### src/rtl/counter_pkg.sv
// rtl/counter_pkg.sv - shared width constant and count type for the counter family
package counter_pkg;

   localparam int COUNTER_DEFAULT_WIDTH = 8;

   typedef logic [COUNTER_DEFAULT_WIDTH-1:0] count_t;

endpackage : counter_pkg

### src/rtl/counter_8b.sv
// rtl/counter_8b.sv - free-running modulo-2^WIDTH up-counter with synchronous reset
module counter_8b
   import counter_pkg::*;
#(
   parameter int WIDTH = COUNTER_DEFAULT_WIDTH
) (
   input  logic             clk,
   input  logic             reset,
   output logic [WIDTH-1:0] out
);

   logic [WIDTH-1:0] count_q;
   logic [WIDTH-1:0] count_d;

   // Next count: plain unsigned increment, the carry out of the top bit is dropped
   always_comb begin
      count_d = count_q + WIDTH'(1);
   end

   // Count register: reset takes priority over the increment on the same edge.
   // No power-up value, so out stays unknown until the first reset edge.
   always_ff @(posedge clk) begin
      if (reset) begin
         count_q <= '0;
      end else begin
         count_q <= count_d;
      end
   end

   assign out = count_q;

`ifdef ASSERT_ON
   a1_reset_clears : assert property (@(posedge clk) reset |=> (out == '0));

   a2_increments : assert property (@(posedge clk)
      (!reset && !$isunknown(out)) |=> (out == WIDTH'($past(out) + WIDTH'(1))));
`endif

endmodule : counter_8b

### config.mk
export PLATFORM = asap7
export DESIGN_NAME = counter_8b
export DESIGN_NICKNAME = d
export VERILOG_FILES = /design/src/rtl/counter_pkg.sv /design/src/rtl/counter_8b.sv
export SDC_FILE = /design/constraint.sdc
export NUM_CORES = 1
export LEC_CHECK = 0
export BUFFER_PORTS_ARGS = -buffer_cell BUFx2_ASAP7_75t_R
export CAP_MARGIN = 20
export CORE_AREA = 1 1 5.1 5.3
export CORNER = BC
export CTS_CLUSTER_DIAMETER = 25
export DETAILED_ROUTE_END_ITERATION = 7
export DIE_AREA = 0 0 6.1 6.3
export GPL_TIMING_DRIVEN = 0
export PLACE_DENSITY = 0.58
export SYNTH_ARGS = -nofsm -noshare
export SYNTH_HDL_FRONTEND = slang
export SYNTH_SLANG_ARGS = --single-unit
### constraint.sdc
# times in ps, capacitances in fF
create_clock -name clk -period 197 [get_ports clk]
set_input_delay 19.7 -clock clk [delete_from_list [all_inputs] [get_ports clk]]
set_output_delay 19.7 -clock clk [all_outputs]
set_load 5 [all_outputs]
# Word level (Yosys, flattened, before mapping)
# Cells that the tools add are included.
word_totals:
  in_bits: 2
  out_inout_bits: 8
  register_bits: 8
classes:
  addsub: 1
ops:
  columns: ["cell", "count"]
  rows:
  - ["$add A8 B1 Y8 const B", 1]

# Logic depth before layout (Yosys ltp)
# Gate-level depths: netlist of the first run.
logic_depth:
  depth_word: 1
  ltp_mapped: 3
  mapped_depth_nobuf: 3

# Worst setup path after synthesis of the first run
# No wires, ideal clock.
synth_timing:
  path_kind: "register to register"
  from: "register count_q[0] (netlist: out[0])"
  to: "register count_q[6] (netlist: out[6])"
  setup_time_ps: 15.2
  path_buffers: 0
  required_ps: 181.8
  arrival_ps: 117.1
  path_slack_ps: 64.7
  stages_incl_launch_ff: 4
  path_cell_list: "DFFHQNx1 > OR5x1 > OAI21x1 > OA211x2"
synth_via:
  elab_chain_len: 1
synth_lines:
  columns: ["item", "line", "text"]
  rows:
  - ["from (decl)", "counter_8b.sv:12", "logic [WIDTH-1:0] count_q;"]
  - ["from (signal assigned)", "counter_8b.sv:26", "count_q <= count_d;"]
  - ["$add A8 B1 Y8", "counter_8b.sv:17", "count_d = count_q + WIDTH'(1);"]
# Every way passes these cells.
# A chain may end at the register's enable or synchronous reset.

# Worst setup path after layout of the first run
# Same ends and word-level chain as after synthesis.

==> results_dict.tcl, run 1 <==
set metrics [dict create \
    vias_per_cell 4.519 \
    hpwl_microns 58.10 \
    drv_cap 0 \
    area_delta_synth_final_pct 36.81 \
    hold_class "input pin to flip-flop" \
    cts_setup_buffers 0 \
    rsz0062_at_grt "false" \
    die_w_microns 6.100 \
    cts_tree "done" \
    coreArea_sq_um 16.40 \
    drtIter0Drc 0 \
    largest_reg_flops 8 \
    relSlewSlack 0.8595 \
    cp.required_ps 218 \
    placed_cells_incl_taps 76 \
    drive_above_1_share 0.3469 \
    cp_max_fo 6 \
    portBuffers 9 \
    timing.final.crit_share 0.6774 \
    fin_crit_ps 133.4 \
    ios 10 \
    vdd_drop_max_v 0.004314 \
    vias 357 \
    grt_pass1_wl_microns 136 \
    synth_cells 37 \
    fin_cells 79 \
    holdBufCountCts 0 \
    wl_m2_microns 31 \
    ys_types 14 \
    outcome "completed" \
    initial_utilization 0.2898 \
    crit_type "flip-flop to flip-flop" \
    die-area_sq_um 38.43 \
    cp.arrival_ps 155 \
    worst_slew_pin_slew_ps 44.95 \
    grt_usage 0.02982 \
    crit_path_end_kind "flip-flop" \
    p_leak_nw 3.448 \
    m4_length_microns 10 \
    grt-ovfl-total 0 \
    wirelength_microns 78 \
    slew_viol_final 0 \
    fmax_mhz 7494 \
    start_kind "flip-flop" \
    avgSynthCellArea_sq_um 0.1285 \
    final_hold_viol_count 0 \
    ys_seq_area_frac 0.4908 \
    cts_buffers 3 \
    m3_length_microns 33 \
    ys_ff_latch 8 \
    drt_pass1_iterations 1 \
    num_antenna_cells 0 \
    cts.path.max_buffers 2 \
    synth_fp_nets 39 \
    layout.nets 53 \
    power.density_nw_per_um2 18630 \
    yosysWarnings 1 \
    ant_nets 0 \
    drc 0 \
    die_y_microns 6.300 \
    synthesis.area_sq_um 4.753 \
    grt_max_degree 9 \
    clk_pin_slew_worst_paths_ps 11 \
    tns_ps 0 \
    routedWlPerCell_microns 0.9873 \
    gp_congestion 0.4741 \
    cts_resized 0 \
    htreeDepth 1 \
    finClkSkew_ps 1.328 \
    setup_viol 0 \
    clk-insertion-delay-late_ps 27 \
    clkSinkCount 8 \
    grt_pass1_vias 347 \
    std_cell_rows 15 \
    cts_root_buffer "BUFx2" \
]
## cell families (layout without fill, tap and decap cells)
group	count (synthesis)	in the layout	share of synthesized area
xor gates and xnor gates	1	1	0.03374
and+or+nand+nor	13	13	0.2515
DFF	8	8	0.4908
AOI/OAI and AO/OA	6	6	0.1411
buffers and inverters	9	21	0.08282
## path summary, 6_finish.rpt
check / start / to / slack [ps] / cells after the start
hold reg to reg: out[5] / out[5] / 48 / 1
hold / removal: reset / out[5] / 19 / 4
setup / recovery: out[0] / out[6] / 64 / 3
setup reg to reg: out[0] / out[6] / 64 / 3
## routing by layer
layer / part of all wire / vias to the layer above / track usage
M3: 0.42 / 20 / 0.04882
M5: 0.038 / 0 / 0.01850
M7: 0 / - / 0
M2: 0.40 / 188 / 0.05538
M6: 0 / 0 / 0
M1: - / 145 / -
M4: 0.13 / 4 / 0.02752
## placed cells by master (no fill, tap or decap)
cell / count
AND3x1: 3
OA211x2: 1
AOI21x1: 1
AND3x2: 1
OR3x1: 3
INVx1: 9
NAND2x1: 2
XOR2x2: 1
DFFHQNx1: 8
AND2x2: 2
OR4x1: 1
OAI21x1: 3
BUFx2: 12
OR5x1: 1
AO21x1: 1
## synth_stat cells
cell / instances / area share
INVx1: 9 / 0.083
DFFHQNx1: 8 / 0.49
AND3x1: 3 / 0.055
OAI21x1: 3 / 0.074
OR3x1: 3 / 0.055
AND2x2: 2 / 0.037
NAND2x1: 2 / 0.037
AND3x2: 1 / 0.021
AO21x1: 1 / 0.018
AOI21x1: 1 / 0.025
OA211x2: 1 / 0.025
OR4x1: 1 / 0.021
OR5x1: 1 / 0.025
XOR2x2: 1 / 0.034
## through the flow
| stage | area (sq um) | worst slack [ps] | power (mW) | hold slack (ps) | utilization |
|---|---|---|---|---|---|
| after global placement | 6.284 | 58.77 | 0.08175 | 47.74 | 0.3831 |
| after floorplan | 4.753 | 64.72 | 0.07842 | 32.84 | - |
| after global routing | 6.503 | 59.35 | 0.1249 | 20.56 | 0.3964 |
| final | 6.503 | 63.56 | 0.1212 | 19.46 | 0.3964 |
| after CTS | 6.503 | 63.16 | 0.1220 | 19.34 | 0.3964 |
| after detailed placement | 6.284 | 58.00 | 0.08180 | 48.18 | 0.3831 |
## power by group
part           internal [mW]  switching, mW  total, mW  leakage [nW]
sequential            0.0639        0.00276     0.0667          1.31
combinational        0.00629        0.00696     0.0133          2.01
clock                 0.0204         0.0208     0.0413         0.130
## cell type report
| cell class | instances | area (sq um) |
|---|---|---|
| inverters | 9 | 0.3937 |
| well taps | 30 | 0.8748 |
| flip-flops and latches | 8 | 2.333 |
| repair buffers | 9 | 0.6561 |
| fillers | 88 | 9.900 |
| clock buffers | 3 | 0.2187 |
| multi-input cells | 20 | 2.027 |
## critical path: stages, from the launching register on
cell and delay (ps):
DFFHQNx1 49, OR5x1 45, OAI21x1 12, OA211x2 21
(Power assumes the default switching activity.)
==> run 2: changes to the inputs <==
--- a/config.mk
+++ b/config.mk
@@ -13,7 +13,7 @@
 export DETAILED_ROUTE_END_ITERATION = 7
 export DIE_AREA = 0 0 6.1 6.3
 export GPL_TIMING_DRIVEN = 0
-export PLACE_DENSITY = 0.58
+export PLACE_DENSITY = 0.59
 export SYNTH_ARGS = -nofsm -noshare
 export SYNTH_HDL_FRONTEND = slang
 export SYNTH_SLANG_ARGS = --single-unit
==> constraint.sdc (replaced) <==
# times in ps, capacitances in fF
create_clock -name clk -period 120 [get_ports clk]
set_input_delay 12 -clock clk [delete_from_list [all_inputs] [get_ports clk]]
set_output_delay 12 -clock clk [all_outputs]
set_load 5 [all_outputs]
==> run 2 against run 1 <==
Against the previous run:
- the flow now finishes with violations (setup timing)
- power grew 72%
- global-route usage grew 0.099 points
- clock power grew 63%
- die area is the same
- setup slack lost 72 ps
- critical path type unchanged
- largest power group unchanged
==> results_dict.tcl, run 2 (synthesis gave the netlist of run 1 again) <==
set metrics [dict create \
    fin_cells 83 \
    layout.nets 57 \
    min_to "out[5]" \
    htreeDepth 1 \
    fmax_mhz 7804 \
    die_w_microns 6.100 \
    violations "setup timing" \
    crit_type "flip-flop to flip-flop" \
    drtIter0Drc 5 \
    cts.path.max_buffers 2 \
    hold_class "input pin to flip-flop" \
    slew_viol_final 0 \
    grt_pass1_vias 322 \
    vias_per_cell 4.096 \
    grt_pass1_wl_microns 135 \
    drive_above_1_share 0.4528 \
    p_leak_nw 4.204 \
    rsz0062_at_grt "true" \
    hpwl_microns 57.70 \
    outcome "complete, but fails checks" \
    power.density_nw_per_um2 29410 \
    drc 0 \
    final_hold_viol_count 0 \
    finClkSkew_ps 1.047 \
    timing.final.crit_share 1.068 \
    area_delta_synth_final_pct 48.78 \
    ios 10 \
    crit_path_end_kind "flip-flop" \
    rr_worst_depth 3 \
    clkSinkCount 8 \
    layout_common_cells "9 x BUFx2, 8 x INVx1, 7 x DFFHQNx1" \
    cp_max_fo 5 \
    design_area_sq_um 7.071 \
    rr_endpoint "out[7]" \
    wirelength_microns 84 \
    largest_reg_flops 8 \
    die_y_microns 6.300 \
    setup_viol 7 \
    gp_congestion 0.4827 \
    drt_pass1_iterations 2 \
    whs_path_depth 4 \
    hold_ws_ps 11.12 \
    post_dp_cell_area_sq_um 6.284 \
    clk_pin_slew_worst_paths_ps 11 \
    placed_cells_incl_taps 76 \
    holdBufCountCts 0 \
    grt-ovfl-total 0 \
    setup_ws_ps -8.141 \
    ant_nets 0 \
    die-area_sq_um 38.43 \
    worst_slew_pin_slew_ps 43.91 \
    relSlewSlack 0.8628 \
    start_kind "flip-flop" \
    vdd_drop_max_v 0.006472 \
    vias 340 \
    cp.required_ps 144 \
    grt_usage 0.03081 \
    min_from "reset" \
    routedWlPerCell_microns 1.012 \
    cts_buffers 3 \
    drv_cap 0 \
    grt_max_degree 9 \
    layout_commonest_cell "BUFx2" \
    initial_utilization 0.2898 \
    cp.arrival_ps 152 \
    portBuffers 9 \
    coreArea_sq_um 16.40 \
    r2r_slack_ps -8 \
    std_cell_rows 15 \
    cts_tree "done" \
    clk-insertion-delay-late_ps 28 \
    fin_crit_ps 128.1 \
    fill_cells 106 \
    num_antenna_cells 0 \
    cts_root_buffer "BUFx2" \
    rr_startpoint "out[0]" \
]
## run 2: layout make-up
class / count / area [sq um] / share of cell area
clock buffers: 3 / 0.2187 / 0.03093
repair buffers: 13 / 1.166 / 0.1649
flip-flops and latches: 8 / 2.347 / 0.3320
well taps: 30 / 0.8748 / 0.1237
multi-input cells: 20 / 2.041 / 0.2887
inverters: 9 / 0.4228 / 0.05979
## run 2: metrics by stage
| stage | TNS, ps | setup WS [ps] | total power [mW] | utilization |
|---|---|---|---|---|
| finish | -37.58 | -8.141 | 0.2080 | 0.4311 |
| global route | -62.41 | -10.86 | 0.2143 | 0.4311 |
| CTS | -41.72 | -11.32 | 0.2022 | 0.4089 |
| detailed placement | -54.28 | -19.04 | 0.1343 | 0.3831 |
| global placement | -51.83 | -17.91 | 0.1342 | 0.3831 |
| floorplan | -29.45 | -12.11 | 0.1287 | - |
## run 2: worst max-delay path, stage by stage, from the launching register on
cell and delay (ps):
DFFHQNx2 49, OR4x2 39, OR3x1 23, AND3x2 13
## run 2: how the worst max path moves through the flow
stage | from | end | slack (ps) | cells after the start
3_5_place_dp | out[0] | out[6] | -19 | 3
6_report | out[0] | out[7] | -8 | 3
5_1_grt | out[0] | out[7] | -11 | 3
4_1_cts | out[0] | out[7] | -11 | 3
3_3_place_gp | out[0] | out[6] | -18 | 3
2_1_floorplan | out[4] | out[6] | -12 | 3
## run 2: power by group
group          internal, mW  leakage (nW)  switching [mW]
sequential            0.105          1.34         0.00403
combinational        0.0172          2.73          0.0140
clock                0.0335         0.130          0.0341
total                 0.156          4.20          0.0521
## run 2: per-layer routing
| layer | up-vias | GRT usage | wire length (microns) |
|---|---|---|---|
| M1 | 153 | - | - |
| M2 | 165 | 0.06179 | 31 |
| M3 | 15 | 0.03824 | 36 |
| M4 | 7 | 0.04014 | 13 |
| M5 | 0 | 0.01959 | 3 |
| M6 | 0 | 0 | 0 |
| M7 | - | 0 | 0 |
## run 2: what timing repair did
| item | in CTS | in global routing |
|---|---|---|
| setup buffers | 2 | 2 |
| resized for setup | 2 | 7 |
| pin swaps | 3 | 0 |
| endpoints found under the hold margin | 0 | 0 |
| endpoints found under the setup margin | 6 | 8 |
==> run 3: changes to the inputs <==
--- a/config.mk
+++ b/config.mk
@@ -5,7 +5,7 @@
 export SDC_FILE = /design/constraint.sdc
 export NUM_CORES = 1
 export LEC_CHECK = 0
-export BUFFER_PORTS_ARGS = -buffer_cell BUFx2_ASAP7_75t_R
+export BUFFER_PORTS_ARGS = -buffer_cell BUFx4_ASAP7_75t_R
 export CAP_MARGIN = 20
 export CORE_AREA = 1 1 5.1 5.3
 export CORNER = BC
@@ -14,6 +14,7 @@
 export DIE_AREA = 0 0 6.1 6.3
 export GPL_TIMING_DRIVEN = 0
 export PLACE_DENSITY = 0.59
+export SKIP_CTS_REPAIR_TIMING = 1
 export SYNTH_ARGS = -nofsm -noshare
 export SYNTH_HDL_FRONTEND = slang
 export SYNTH_SLANG_ARGS = --single-unit
==> run 3 against run 2 <==
Against the previous run:
- the flow still finishes with violations (setup timing)
- count of clock-buffer cells in the layout did not move
- first-iteration DRC count rose by 60%
- global-route usage fell by 0.23 points
- sequential power barely moved
- sequential share of layout area fell by 0.20 points
- setup slack got worse by 0.96 ps
- critical endpoint unchanged
- largest cell class unchanged
==> results_dict.tcl, run 3 (synthesis gave the netlist of run 1 again) <==
set metrics [dict create \
    wirelength_microns 79 \
    vias 346 \
    rsz0062_at_grt "true" \
    fin_crit_ps 129.1 \
    clkSinkCount 8 \
    crit_type "flip-flop to flip-flop" \
    outcome "complete, but fails checks" \
    initial_utilization 0.2898 \
    layout_common_cells "9 x INVx1, 7 x BUFx4, 7 x DFFHQNx1" \
    clk_pin_slew_worst_paths_ps 11 \
    grt_usage 0.02850 \
    r2r_slack_ps -9 \
    rr_startpoint "out[0]" \
    relSlewSlack 0.8649 \
    cp_max_fo 6 \
    globalRoutem4Util 0.03440 \
    layout_commonest_cell "INVx1" \
    seqPwrFrac 0.534 \
    multiInputGateArea_sq_um 2.041 \
    fill_cells 87 \
    area_delta_synth_final_pct 49.70 \
    crit_start "out[0]" \
    die_w_microns 6.100 \
    cp_num_buf_inv 0 \
    largest_reg_flops 8 \
    sw_frac_of_total 0.2442 \
    final_hold_viol_count 0 \
    globalRoutem2Util 0.05355 \
    die-area_sq_um 38.43 \
    drc 0 \
    drive_above_1_share 0.4231 \
    crit_path_end_kind "flip-flop" \
    cts_buffers 3 \
    final_util 0.4338 \
    min_from "reset" \
    grt_max_degree 9 \
    grt_pass1_wl_microns 132 \
    gp_congestion 0.4832 \
    setup_ws_ps -9.103 \
    finClkSkew_ps 1.540 \
    portBuffers 9 \
    slew_viol_final 0 \
    drv_cap 0 \
    ant_nets 0 \
    cp.arrival_ps 153 \
    num_antenna_cells 0 \
    hpwl_microns 59.20 \
    power.density_nw_per_um2 28870 \
    m3_usage 0.04394 \
    vdd_drop_max_v 0.005192 \
    vias_per_cell 4.220 \
    drt_pass1_iterations 2 \
    grt.busiest_layer "M2" \
    grt_pass1_vias 342 \
    hold_class "input pin to flip-flop" \
    worst_path_max_delay_cell "DFFHQNx2" \
    cp.required_ps 144 \
    finalPower_uw 205.4 \
    timing.final.crit_share 1.076 \
    drtIter0Drc 8 \
    p_comb_frac 0.144 \
    htreeDepth 1 \
    coreArea_sq_um 16.40 \
    crit_family "simple AND/OR/NAND/NOR gates" \
    p_leak_nw 4.288 \
    grt-ovfl-total 0 \
    crit_path_cell_trace "OR4x2 > OR3x1 > AND3x2" \
    std_cell_rows 15 \
    seq_area_sq_um 2.347 \
    switchingPower_uw 50.15 \
    worst_slew_pin_slew_ps 43.25 \
    layout.nets 56 \
    clkPwrFrac 0.323 \
    setup_viol 6 \
    routedWlPerCell_microns 0.9634 \
    p_int_uw 155.2 \
    die_y_microns 6.300 \
    clk-insertion-delay-late_ps 27 \
    ios 10 \
    cts_tree "done" \
    violations "setup timing" \
    cts_root_buffer "BUFx2" \
    start_kind "flip-flop" \
    fmax_mhz 7746 \
    cts.path.max_buffers 2 \
    max_stage_delay_ps 49 \
]
-- run 3: cell types whose count changed in the layout (fill, tap and decap cells not counted), sizes merged --
cell  previous run  this run
BUF             16        15
-- run 3: worst min-delay path: stages --
cell	delay (ps)
BUFx4	14
INVx1	14
OAI21x1	8
AOI21x1	6
-- run 3: per-stage QoR --
stage	cell area (sq um)	instances	hold slack (ps)	worst slack [ps]	setup TNS, ps
3_3_place_gp	6.546	76	46.29	-18.22	-53.14
5_1_grt	7.115	82	17.29	-11.31	-58.98
3_5_place_dp	6.546	76	46.61	-18.65	-55.88
2_1_floorplan	4.753	37	25.14	-12.11	-29.45
6_report	7.115	82	15.81	-9.103	-38.44
4_1_cts	6.765	79	16.27	-13.36	-51.98
-- run 3: power groups by stage --
stage	combinational, mW	clock, mW	sequential [mW]
floorplan	0.0169	0	0.112
global placement	0.0242	0	0.112
detailed placement	0.0243	0	0.112
CTS	0.0244	0.0674	0.110
global route	0.0304	0.0707	0.110
finish	0.0295	0.0663	0.110
-- run 3: path summary, 6_finish.rpt --
path | to | depth (start not counted)
max reg2reg | out[7] | 3
min reg2reg | out[5] | 1
max | out[7] | 3
min | out[5] | 4
-- run 3: layout make-up --
class,instances,share of cell area
Inverter,9,0.05533
Tap cell,30,0.1230
Multi-Input combinational cell,20,0.2869
Timing Repair Buffer,12,0.1742
Clock buffer,3,0.03074
Sequential cell,8,0.3299
-- run 3: routing by layer --
| layer | wire (microns) | part of all wire |
|---|---|---|
| M2 | 32 | 0.41 |
| M3 | 32 | 0.41 |
| M4 | 11 | 0.14 |
| M5 | 2 | 0.025 |
| M6 | 0 | 0 |
| M7 | 0 | 0 |
